## src/rtl/key_led_pkg.sv

```systemverilog
// Shared types and sizes for the key-to-LED round-robin arbiter.
package key_led_pkg;
   typedef enum logic [1:0] {IDLE, GRANT, GAP} arb_state_t;
   localparam int NUM_KEYS = 8;
   localparam int ID_W     = 3;
endpackage

```

## src/rtl/key_led_arbiter_debouncer.sv

```systemverilog
// One push-button channel: 2-flop synchronizer, debounce counter and a
// single-cycle pulse on each accepted press.
module key_debouncer
   import key_led_pkg::*;
#(
   parameter int DEBOUNCE_CYCLES = 4
) (
   input  logic clock,
   input  logic reset,
   input  logic key,
   output logic rise
);
   localparam int CW = $clog2(DEBOUNCE_CYCLES + 1);
   localparam logic [CW-1:0] CNT_LAST = CW'(DEBOUNCE_CYCLES - 1);

   logic          meta;
   logic          sync;
   logic          stable;
   logic          stable_q;
   logic [CW-1:0] cnt;

   always_ff @(posedge clock or posedge reset) begin
      if (reset) begin
         meta     <= 1'b0;
         sync     <= 1'b0;
         stable   <= 1'b0;
         stable_q <= 1'b0;
         cnt      <= '0;
      end else begin
         meta     <= key;
         sync     <= meta;
         stable_q <= stable;
         if (sync != stable) begin
            // the cycle that would make the count reach DEBOUNCE_CYCLES commits the level
            if (cnt == CNT_LAST) begin
               stable <= sync;
               cnt    <= '0;
            end else begin
               cnt <= cnt + CW'(1);
            end
         end else begin
            cnt <= '0;
         end
      end
   end

   assign rise = stable & ~stable_q;
endmodule

```

## src/rtl/key_led_arbiter.sv

```systemverilog
// Round-robin owner of the LED bank: debounced key presses queue requests,
// one winner at a time lights its LED for HOLD_CYCLES, then a blank cycle.
module key_led_arbiter
   import key_led_pkg::*;
#(
   parameter int DEBOUNCE_CYCLES = 4,
   parameter int HOLD_CYCLES     = 8
) (
   input  logic                clock,
   input  logic                reset,
   input  logic [NUM_KEYS-1:0] key,
   output logic [NUM_KEYS-1:0] led,
   output logic                grant_valid,
   output logic [ID_W-1:0]     grant_id
);
   localparam int HW = $clog2(HOLD_CYCLES + 1);
   localparam logic [HW-1:0] HOLD_LAST = HW'(HOLD_CYCLES - 1);

   arb_state_t          state;
   logic [NUM_KEYS-1:0] rise;
   logic [NUM_KEYS-1:0] pending;
   logic [NUM_KEYS-1:0] clr_mask;
   logic [ID_W-1:0]     last;
   logic [ID_W-1:0]     winner;
   logic [ID_W-1:0]     idx;
   logic                found;
   logic [HW-1:0]       hold_cnt;

   for (genvar i = 0; i < NUM_KEYS; i++) begin : g_key
      key_debouncer #(.DEBOUNCE_CYCLES(DEBOUNCE_CYCLES)) u_db (
         .clock (clock),
         .reset (reset),
         .key   (key[i]),
         .rise  (rise[i])
      );
   end

   // Search from last+1 upward; the 3-bit add wraps modulo 8.
   always_comb begin
      winner = '0;
      found  = 1'b0;
      idx    = '0;
      for (int unsigned i = 1; i <= NUM_KEYS; i++) begin
         idx = last + ID_W'(i);
         if (!found && pending[idx]) begin
            winner = idx;
            found  = 1'b1;
         end
      end
   end

   always_comb begin
      clr_mask = '0;
      if (state == IDLE && found) clr_mask = NUM_KEYS'(1) << winner;
   end

   always_ff @(posedge clock or posedge reset) begin
      if (reset) begin
         state       <= IDLE;
         pending     <= '0;
         last        <= '1;
         hold_cnt    <= '0;
         led         <= '0;
         grant_valid <= 1'b0;
         grant_id    <= '0;
      end else begin
         // a new press in the same cycle as its grant re-queues the key
         pending <= (pending & ~clr_mask) | rise;
         case (state)
            IDLE: begin
               if (found) begin
                  grant_id    <= winner;
                  last        <= winner;
                  hold_cnt    <= HOLD_LAST;
                  led         <= NUM_KEYS'(1) << winner;
                  grant_valid <= 1'b1;
                  state       <= GRANT;
               end
            end
            GRANT: begin
               if (hold_cnt == '0) begin
                  led         <= '0;
                  grant_valid <= 1'b0;
                  state       <= GAP;
               end else begin
                  hold_cnt <= hold_cnt - HW'(1);
               end
            end
            GAP:     state <= IDLE;
            default: state <= IDLE;
         endcase
      end
   end
endmodule
```

## config.mk

```make
export PLATFORM = ihp-sg13g2
export DESIGN_NAME = key_led_arbiter
export DESIGN_NICKNAME = d
export VERILOG_FILES = /design/src/rtl/key_led_pkg.sv /design/src/rtl/key_led_arbiter_debouncer.sv /design/src/rtl/key_led_arbiter.sv
export SDC_FILE = /design/constraint.sdc
export NUM_CORES = 1
export LEC_CHECK = 0
export BUFFER_PORTS_ARGS = -buffer_cell sg13g2_buf_2
export CAP_MARGIN = 20
export CORE_MARGIN = 22
export CORE_UTILIZATION = 45
export CTS_CLUSTER_DIAMETER = 50
export DETAILED_ROUTE_END_ITERATION = 10
export PLACE_DENSITY = 0.67
export SETUP_SLACK_MARGIN = 0.5
export SKIP_LAST_GASP = 1
export SYNTH_ARGS = -nofsm -noshare
export SYNTH_HDL_FRONTEND = slang
export SYNTH_SLANG_ARGS = --single-unit
```

## constraint.sdc

```tcl
create_clock -name clock -period 3.2 [get_ports clock]
set_clock_uncertainty 0.1 [all_clocks]
set_input_delay 0 -clock clock [delete_from_list [all_inputs] [get_ports clock]]
set_output_delay 0 -clock clock [all_outputs]
set_load 0.02 [all_outputs]
```

==> impl_metrics.env, run 1 <==
export IMPL_violations="fanout limit"
export IMPL_regToRegStartpoint="last[1]"
export IMPL_hold_slack_ns=0.02978
export IMPL_drv_cap=0
export IMPL_finalInstanceArea_mm2=0.008395
export IMPL_yosysWarningCount=1
export IMPL_overflow=0
export IMPL_core_mm2=0.01678
export IMPL_ir_worst_vdd_mv=3.788
export IMPL_p_leak_nw=574.4
export IMPL_n_antenna_cell=0
export IMPL_drive_above_1_share_pct=13.02
export IMPL_n_tap_cell=0
export IMPL_synth_area_mm2=0.007726
export IMPL_r2r_setup_slack_ns=0.69
export IMPL_clock_fmax_mhz=398.6
export IMPL_fp_dieW_um=175.0
export IMPL_period_minus_slack_ns=2.509
export IMPL_worstHoldStart="key[3]"
export IMPL_wirelength_um=11910
export IMPL_slew_headroom_pct=87.36
export IMPL_drt_iter0_drc=156
export IMPL_timing_rr_end="pending[2]"
export IMPL_min_path_cells=2
export IMPL_synth_nets=422
export IMPL_ys_ff_latch=85
export IMPL_synthDistinctLibCells=39
export IMPL_metal2_length_um=6657
export IMPL_worstHoldEndpoint="g_key[3].u_db.meta"
export IMPL_grt_max_degree=17
export IMPL_num_rows=34
export IMPL_post_synth_top_area_cell="dfrbpq_1"
export IMPL_cts_buffers=17
export IMPL_gp_congestion=0.5059
export IMPL_p_total_mw=4.105
export IMPL_synth_top_flop_cell="dfrbpq_1"
export IMPL_drv_fanout=1
export IMPL_cp_max_fo=8
export IMPL_postSynthAreaPerCell_um2=18.75
export IMPL_dieHeight_um=175.0
export IMPL_final_nets=485
export IMPL_outcome="complete, but fails checks"
export IMPL_place_area_mm2=0.007787
export IMPL_stdcell_count=484
export IMPL_crit_start="last[1]"
export IMPL_synth_top_cell_area_share_pct=53.90
export IMPL_worstRegToRegCells=12
export IMPL_grt_pass1_vias=3199
export IMPL_setup_viol=0
export IMPL_clk_latency_ns=0.33
export IMPL_clk_path_buf_depth=2
export IMPL_cp_start_kind="register"
export IMPL_cts_resized=0
export IMPL_area_growth_pct=8.666
export IMPL_synthTopCellsByCount="dfrbpq_1 (85), nor2_1 (45), nand2_1 (44), o21ai_1 (25), a21oi_1 (24)"
export IMPL_htree_levels=4
export IMPL_route_metal4_wl_um=449
export IMPL_dieArea_mm2=0.03063
export IMPL_place_hpwl_um=8951
export IMPL_ys_seq_area_share_pct=53.90
export IMPL_antenna_found_initial=0
export IMPL_fillers=942
export IMPL_wl_metal3_um=4806
export IMPL_clkSinkCount=85
export IMPL_start_util_pct=46.04
export IMPL_finalCritPeriodShare_pct=78.40
export IMPL_crit_required_ns=3.31
export IMPL_vias=3079
export IMPL_synth_most_common_cell="dfrbpq_1"
export IMPL_final_antenna_net_count=0
export IMPL_rsz0062_at_grt="no"
export IMPL_first_pass_iters=4
export IMPL_place_inst=446
export IMPL_clkSlewWorstSetupHoldPaths_ns=0.03
export IMPL_wire_per_inst_um=24.61
export IMPL_ios=22
export IMPL_crit_arrival_ns=2.62
export IMPL_vias_per_cell=6.362
export IMPL_grt_pass1_wl_um=19680
export IMPL_setup_tns_ns=0
export IMPL_synthCells=412
export IMPL_crit_type="reg -> reg"
export IMPL_worstSetupEndpointType="register"
export IMPL_final_max_slew_viol_count=0
export IMPL_power_density_mw_per_mm2=489.0
export IMPL_cts_root_buffer="buf_4"
export IMPL_cts_tree="done"
export IMPL_hold_class="in -> reg"
export IMPL_port_buffers=21
export IMPL_final_hold_violation_count=0
export IMPL_tightest_slew_ns=0.3170
export IMPL_grtUsageTotal_pct=5.450
export IMPL_drc=0
export IMPL_yosys_top_cells_area="dfrbpq_1 (54%), nor2_1 (4.2%), nand2_1 (4.1%)"
## worst max path at each step
stage / end / slack [ns] / cells after the start
after detailed placement: pending[7] / 0.64 / 11
final: pending[2] / 0.69 / 12
after floorplan: pending[2] / 1.23 / 11
after global placement: pending[6] / 0.79 / 11
after global routing: led[4] / 0.52 / 12
after CTS: pending[7] / 0.63 / 11
## routing by layer
metal / global-route usage, % / part of all wire (%) / vias up
Metal1: - / - / 1627
Metal2: 14.78 / 56 / 1380
Metal3: 7.684 / 40 / 72
Metal4: 0.2222 / 3.8 / 0
Metal5: 0 / 0 / -
## cell usage in the layout, fill, tap and decap left out, types with 2 or more instances in the layout
cell and n:
buf_8 16, inv_2 2, buf_1 29, nand4_1 10
buf_2 22, o21ai_1 25, and2_1 12, a221oi_1 7
a21oi_1 24, and4_2 2, mux4_1 2, nor2_1 45
xnor2_1 16, nor3_1 6, nand2_1 44, inv_1 21
a21o_1 9, a22oi_1 9, and3_1 7, nor2b_1 19
nand2_2 2, nand2b_1 12, mux2_2 13, or2_1 4
nand3_1 6, nand3b_1 4, dfrbpq_1 85, dlygate4sd3_1 9
mux2_1 12
## sequential cells by signal, summed over array words and instances (netlist names), 4 cells and up
| register | flops |
|---|---|
| g_key.u_db.sync | 8 |
| hold_cnt | 4 |
| g_key.u_db.meta | 8 |
| pending | 8 |
| g_key.u_db.stable | 8 |
| g_key.u_db.cnt | 24 |
| led | 8 |
| g_key.u_db.stable_q | 8 |
## worst max-delay path: stages (launching register included)
cell and delay [ns]:
dfrbpq_1 0.26, buf_1 0.20, buf_1 0.20, mux2_2 0.25, a22oi_1 0.14, nand2b_2 0.07, nor4_2 0.22, nand4_1 0.17
and4_2 0.16, a221oi_1 0.18, buf_2 0.15, nand4_1 0.16, a21o_1 0.15
## where the power goes
part	internal, mW	total [mW]	switching, mW
Sequential	1.86	2.02	0.160
Clock	0.387	0.655	0.268
Combinational	0.618	1.43	0.809
## final cells by class
class / count / area (um^2) / share of cell area [%]
Sequential cell: 85 / 4164 / 49.60
Multi-Input combinational cell: 299 / 3153 / 37.56
Clock inverter: 11 / 59.88 / 0.7132
Inverter: 12 / 68.95 / 0.8213
Timing Repair Buffer: 60 / 557.0 / 6.635
Clock buffer: 17 / 391.9 / 4.668
## through the flow
| stage | setup WS, ns | util (%) |
|---|---|---|
| floorplan | 1.227 | - |
| global placement | 0.7889 | 46.41 |
| detailed placement | 0.6432 | 46.41 |
| CTS | 0.6306 | 49.98 |
| global route | 0.5166 | 50.03 |
| finish | 0.6912 | 50.03 |
## repair_timing
action	4_1_cts	5_1_grt
endpoints found under the setup margin	0	15
endpoints found under the hold margin	12	0
hold buffers	9	0
setup buffers	0	1
## cell families after synthesis
logic type	Yosys count	share of synthesized area, %
simple gates	180	20.46
xor+xnor	17	3.194
compound gates	75	10.00
buf+inv	28	5.284
flops	85	53.90
mux	27	7.163
No activity file was read; power rests on OpenSTA's default activity.
==> run 2, diff against run 1 <==
ABC_AREA = 1   (was not set)
clock period = 2.5 ns   (was 3.2 ns; I/O delays follow)
==> impl_metrics.env, run 2 <==
export IMPL_cp_slowest_stage_delay_ns=0.26
export IMPL_synth_top_cell_area_share_pct=58.73
export IMPL_clk_path_buf_depth=2
export IMPL_rsz0062_at_grt="yes"
export IMPL_grtUsageTotal_pct=4.992
export IMPL_largest_reg_flops=24
export IMPL_outcome="complete, but fails checks"
export IMPL_final_max_slew_viol_count=0
export IMPL_drt_iter0_drc=115
export IMPL_slew_headroom_pct=91.29
export IMPL_place_area_mm2=0.007328
export IMPL_utilization_pct=53.25
export IMPL_clock_fmax_mhz=486.3
export IMPL_port_buffers=21
export IMPL_num_rows=33
export IMPL_gp_congestion=0.4739
export IMPL_period_minus_slack_ns=2.056
export IMPL_grt_pass1_vias=2848
export IMPL_setup_viol=0
export IMPL_synthDistinctLibCells=29
export IMPL_timing_rr_end="led[7]"
export IMPL_layout_commonest_cell="nand2_1"
export IMPL_ys_ff_latch=85
export IMPL_wire_per_inst_um=20.43
export IMPL_drv_cap=0
export IMPL_synth_most_common_cell="nand2_1"
export IMPL_yosysWarningCount=1
export IMPL_synth_area_mm2=0.007091
export IMPL_regMostFlops="g_key.u_db.cnt"
export IMPL_drv_fanout=1
export IMPL_place_hpwl_um=7720
export IMPL_cts_buffers=17
export IMPL_hold_slack_ns=0.03030
export IMPL_yosys_top_cells_area="dfrbpq_1 (59%), nand2_1 (10%), nor2_1 (5.2%)"
export IMPL_crit_buf_inv=3
export IMPL_dieHeight_um=169.5
export IMPL_finalCritPeriodShare_pct=82.25
export IMPL_overflow=0
export IMPL_vias_per_cell=5.636
export IMPL_layout_common_cells="nand2_1 (90), dfrbpq_1 (83), inv_1 (57)"
export IMPL_slowest_stage="dfrbpq_2"
export IMPL_start_util_pct=45.37
export IMPL_crit_arrival_ns=2.16
export IMPL_crit_cells=16
export IMPL_clkSlewWorstSetupHoldPaths_ns=0.04
export IMPL_synthTopCellsByCount="nand2_1 (98), dfrbpq_1 (85), nor2_1 (51), inv_1 (47), nand3_1 (27)"
export IMPL_area_growth_pct=17.35
export IMPL_grt_pass1_wl_um=16680
export IMPL_final_nets=529
export IMPL_grt_max_degree=17
export IMPL_wirelength_um=10790
export IMPL_final_hold_violation_count=0
export IMPL_critical_path_endpoint="led[7]"
export IMPL_regArea_mm2=0.004168
export IMPL_cp_cell_sequence="buf_1, xnor2_1, buf_2, nand2_2, nand2_2, nand2_2, nand2_2, nor2_2, nand3_1, nor2_2, nand3_1, nand3_1, nor2b_2, nand3_1, buf_1, o21ai_1"
export IMPL_vias=2976
export IMPL_hold_class="in -> reg"
export IMPL_drc=0
export IMPL_clkSinkCount=85
export IMPL_first_pass_iters=4
export IMPL_r2r_setup_slack_ns=0.44
export IMPL_synthCells=423
export IMPL_ios=22
export IMPL_cp_start_kind="register"
export IMPL_n_tap_cell=0
export IMPL_critPathTopFamily="simple AND/OR/NAND/NOR gates"
export IMPL_final_antenna_net_count=0
export IMPL_violations="fanout limit"
export IMPL_worstRegToRegCells=16
export IMPL_tightest_slew_ns=0.2184
export IMPL_cts_root_buffer="buf_4"
export IMPL_core_mm2=0.01563
export IMPL_clk_latency_ns=0.33
export IMPL_dieArea_mm2=0.02874
export IMPL_synth_top_flop_cell="dfrbpq_1"
export IMPL_post_synth_top_area_cell="dfrbpq_1"
export IMPL_regToRegStartpoint="last[0]"
export IMPL_drive_above_1_share_pct=17.05
export IMPL_fillers=869
export IMPL_ys_seq_area_share_pct=58.73
export IMPL_n_antenna_cell=0
export IMPL_antenna_found_initial=0
export IMPL_worstSetupEndpointType="register"
export IMPL_crit_required_ns=2.60
export IMPL_multiInputGateArea_mm2=0.002575
export IMPL_setup_tns_ns=0
export IMPL_htree_levels=4
export IMPL_crit_start="last[0]"
export IMPL_synth_nets=433
export IMPL_cts_tree="done"
export IMPL_cp_max_fo=8
export IMPL_postSynthAreaPerCell_um2=16.76
export IMPL_finalInstanceArea_mm2=0.008321
export IMPL_crit_type="reg -> reg"
export IMPL_fp_dieW_um=169.5
## run 2: cell types whose count changed in the layout (fill, tap and decap cells not counted), sizes merged, moves of 11 or more
cell / previous run / this run
and2: 12 / 1
buf: 68 / 87
inv: 23 / 62
mux2: 25 / 8
nand2: 46 / 108
nand3: 6 / 27
nor2: 46 / 57
nor2b: 19 / 4
o21ai: 25 / 14
xnor2: 16 / 5
## run 2: worst min path at each step
stage               depth (start not counted)  startpoint                  to
floorplan                                   0      key[0]  g_key[0].u_db.meta
global route                                2      key[7]  g_key[7].u_db.meta
finish                                      2      key[6]  g_key[6].u_db.meta
detailed placement                          1      key[4]  g_key[4].u_db.meta
global placement                            1      key[2]  g_key[2].u_db.meta
CTS                                         2      key[5]  g_key[5].u_db.meta
## run 2: per-stage QoR
step	setup WS, ns	std cells
2_1_floorplan	0.7208	423
6_report	0.4437	528
3_3_place_gp	0.3332	458
4_1_cts	0.4920	504
3_5_place_dp	0.2723	458
5_1_grt	0.3386	528
## run 2: layer usage
metal	global-route usage (%)	wire length (um)	up-vias
Metal4	0.06351	300	0
Metal1	-	-	1607
Metal3	6.957	3999	57
Metal2	13.80	6486	1312
Metal5	0	0	-
## run 2: what timing repair did
item                                    4_1_cts  5_1_grt
hold endpoints to repair                     11        3
endpoints found under the setup margin       26       25
gates resized for setup                       4       21
setup buffers                                 9       21
hold buffers                                  9        3
pin swaps                                     3       23
## run 2: final cells by class
type	count	share of cell area (%)
Clock buffer	17	4.710
Clock inverter	11	0.7196
Inverter	51	3.663
Multi-Input combinational cell	282	30.94
Sequential cell	85	50.09
Timing Repair Buffer	82	9.878
## run 2: kinds of logic (layout without fill, tap and decap cells)
logic type	after synthesis	count (layout)	share of synthesized area (%)
DFF	85	85	58.73
and+or+nand+nor	228	228	26.51
muxes	8	8	2.047
buffers and inverters	56	161	5.553
xor gates and xnor gates	13	13	2.661
AOI/OAI and AO/OA	33	33	4.504
## run 2: worst register-to-register path, stage delays in order, from the launching register on
cell      delay, ns
dfrbpq_2       0.26
buf_1          0.11
xnor2_1        0.13
buf_2          0.13
nand2_2        0.04
nand2_2        0.05
nand2_2        0.04
nand2_2        0.05
nor2_2         0.09
nand3_1        0.16
nor2_2         0.10
nand3_1        0.13
nand3_1        0.11
nor2b_2        0.16
nand3_1        0.15
buf_1          0.11
o21ai_1        0.03
Power of run 2 is left out: the tool's default activity adds up to more than one toggle a clock period on the data nets, which glitch-free logic cannot reach.
==> run 3, diff against run 2 <==
ABC_AREA = 0   (was 1)
PLACE_DENSITY = 0.69   (was 0.67)
clock period = 1.83 ns   (was 2.5 ns; I/O delays follow)
==> impl_metrics.env, run 3 (same netlist as run 1, synthesis figures left out) <==
export IMPL_outcome="complete, but fails checks"
export IMPL_violations="fanout limit, setup timing"
export IMPL_cp_start_kind="register"
export IMPL_p_switching_mw=2.464
export IMPL_grt_pass1_wl_um=21790
export IMPL_p_total_mw=8.157
export IMPL_final_antenna_net_count=0
export IMPL_crit_type="reg -> reg"
export IMPL_start_util_pct=46.04
export IMPL_first_pass_iters=4
export IMPL_slew_headroom_pct=87.71
export IMPL_drc=0
export IMPL_overflow=0
export IMPL_p_leak_nw=522.7
export IMPL_power_frac_comb_pct=42.7
export IMPL_tightest_slew_ns=0.3082
export IMPL_cts_buffers=17
export IMPL_highest_layer="Metal5"
export IMPL_clkSlewWorstSetupHoldPaths_ns=0.03
export IMPL_layout_common_cells="buf_1 (102), dfrbpq_1 (84), nor2_1 (42), nand2_1 (42), buf_2 (36)"
export IMPL_num_rows=34
export IMPL_internal_power_mw=5.692
export IMPL_setup_slack_ns=-0.2207
export IMPL_vias_per_cell=5.949
export IMPL_clk_latency_ns=0.33
export IMPL_wire_per_inst_um=22.94
export IMPL_grt_max_degree=17
export IMPL_area_growth_pct=23.27
export IMPL_clkSinkCount=85
export IMPL_finalCritPeriodShare_pct=112.1
export IMPL_dieArea_mm2=0.03063
export IMPL_drv_cap=0
export IMPL_crit_arrival_ns=2.16
export IMPL_wirelength_um=13510
export IMPL_clk_path_buf_depth=2
export IMPL_slowest_stage="a221oi_1"
export IMPL_setup_viol=27
export IMPL_n_antenna_cell=0
export IMPL_fp_dieW_um=175.0
export IMPL_core_mm2=0.01678
export IMPL_p_clk_share_pct=14.0
export IMPL_power_density_mw_per_mm2=856.5
export IMPL_htree_levels=4
export IMPL_crit_required_ns=1.94
export IMPL_vias=3504
export IMPL_drive_above_1_share_pct=19.19
export IMPL_drv_fanout=1
export IMPL_period_minus_slack_ns=2.051
export IMPL_netSwitchingFraction_pct=30.21
export IMPL_critPathTopFamily="simple AND/OR/NAND/NOR gates"
export IMPL_worstSetupEndpointType="register"
export IMPL_regToRegStartpoint="last[1]"
export IMPL_grt_pass1_vias=3505
export IMPL_cp_max_fo=7
export IMPL_crit_buf_inv=2
export IMPL_dieHeight_um=175.0
export IMPL_rsz0062_at_grt="yes"
export IMPL_antenna_found_initial=0
export IMPL_cp_slowest_stage_delay_ns=0.22
export IMPL_ir_worst_vdd_mv=13.42
export IMPL_place_hpwl_um=10200
export IMPL_final_max_slew_viol_count=0
export IMPL_route_metal4_wl_um=508
export IMPL_wl_metal3_um=5326
export IMPL_metal2_length_um=7647
export IMPL_seqPwrFrac_pct=43.3
export IMPL_drt_iter0_drc=206
export IMPL_layout_commonest_cell="buf_1"
export IMPL_regMostFlops="g_key.u_db.cnt"
export IMPL_ios=22
export IMPL_cts_tree="done"
export IMPL_largest_reg_flops=24
export IMPL_crit_start="last[1]"
export IMPL_port_buffers=21
export IMPL_worstHoldStart="key[5]"
export IMPL_grtUsageTotal_pct=6.081
export IMPL_clock_fmax_mhz=487.6
export IMPL_final_nets=590
export IMPL_cts_root_buffer="buf_4"
export IMPL_hold_slack_ns=0.03422
export IMPL_hold_class="in -> reg"
export IMPL_n_tap_cell=0
export IMPL_gp_congestion=0.4871
export IMPL_final_hold_violation_count=0
export IMPL_cp_cell_sequence="buf_8, mux2_2, a221oi_1, nand3_1, nand2_2, nand4_1, and4_2, a221oi_1, buf_2, nand2_2, mux2_1"
[run 3: cell types whose count changed in the layout (fill, tap and decap cells not counted), moves of 9 or more]
| cell | previous run | this run |
|---|---|---|
| buf_1 | 37 | 102 |
| nand2_1 | 90 | 42 |
| inv_1 | 57 | 20 |
| nand3_1 | 27 | 6 |
| nor2b_1 | 1 | 16 |
| nand2_2 | 18 | 4 |
| mux2_2 | 0 | 13 |
| o21ai_1 | 14 | 25 |
| xnor2_1 | 5 | 16 |
| and2_1 | 1 | 11 |
| a22oi_1 | 0 | 9 |
| nand4_1 | 1 | 10 |
[run 3: final cells by class]
cell class                      instances  area [um^2]
Clock buffer                           17        391.9
Clock inverter                         11        59.88
Fill cell                             878         7256
Inverter                               12        70.76
Multi-Input combinational cell        299         3241
Sequential cell                        85         4166
Timing Repair Buffer                  165         1595
[run 3: what timing repair did]
item | 4_1_cts | 5_1_grt
pin swaps | 29 | 7
setup endpoints to repair | 28 | 28
gates resized for setup | 23 | 3
endpoints found under the hold margin | 11 | 4
setup buffers | 8 | 1
hold buffers | 9 | 4
[run 3: worst paths after layout]
path	end	slack, ns	cells after the start
max in group asynchronous	pending[5]	0.86	5
min reg2reg	g_key[2].u_db.sync	0.09	0
max	last[1]	-0.22	11
min in group asynchronous	g_key[6].u_db.sync	0.20	3
max reg2reg	last[1]	-0.22	11
min	g_key[5].u_db.meta	0.03	2
[run 3: power by group through the flow]
stage	sequential [mW]	combinational (mW)	clock, mW
final	3.53	3.48	1.14
after global routing	3.58	3.77	1.23
after CTS	3.54	3.39	1.16
after detailed placement	3.56	3.11	0
after global placement	3.53	3.05	0
after floorplan	3.54	2.20	0
[run 3: per-stage QoR]
stage / TNS [ns] / instance area [um^2] / instances / util, % / setup slack [ns]
global route: -7.059 / 9524 / 589 / 56.76 / -0.3308
CTS: -3.332 / 9417 / 584 / 56.12 / -0.1822
detailed placement: -4.144 / 8620 / 539 / 51.37 / -0.2523
global placement: -3.073 / 8620 / 539 / 51.37 / -0.1959
finish: -4.365 / 9524 / 589 / 56.76 / -0.2207
floorplan: -0.9009 / 7804 / 412 / - / -0.1137
[run 3: metal layers]
layer | global-route usage, % | up-vias
Metal1 | - | 1847
Metal2 | 16.44 | 1559
Metal3 | 8.668 | 95
Metal4 | 0.1777 | 3
Metal5 | 0 | -
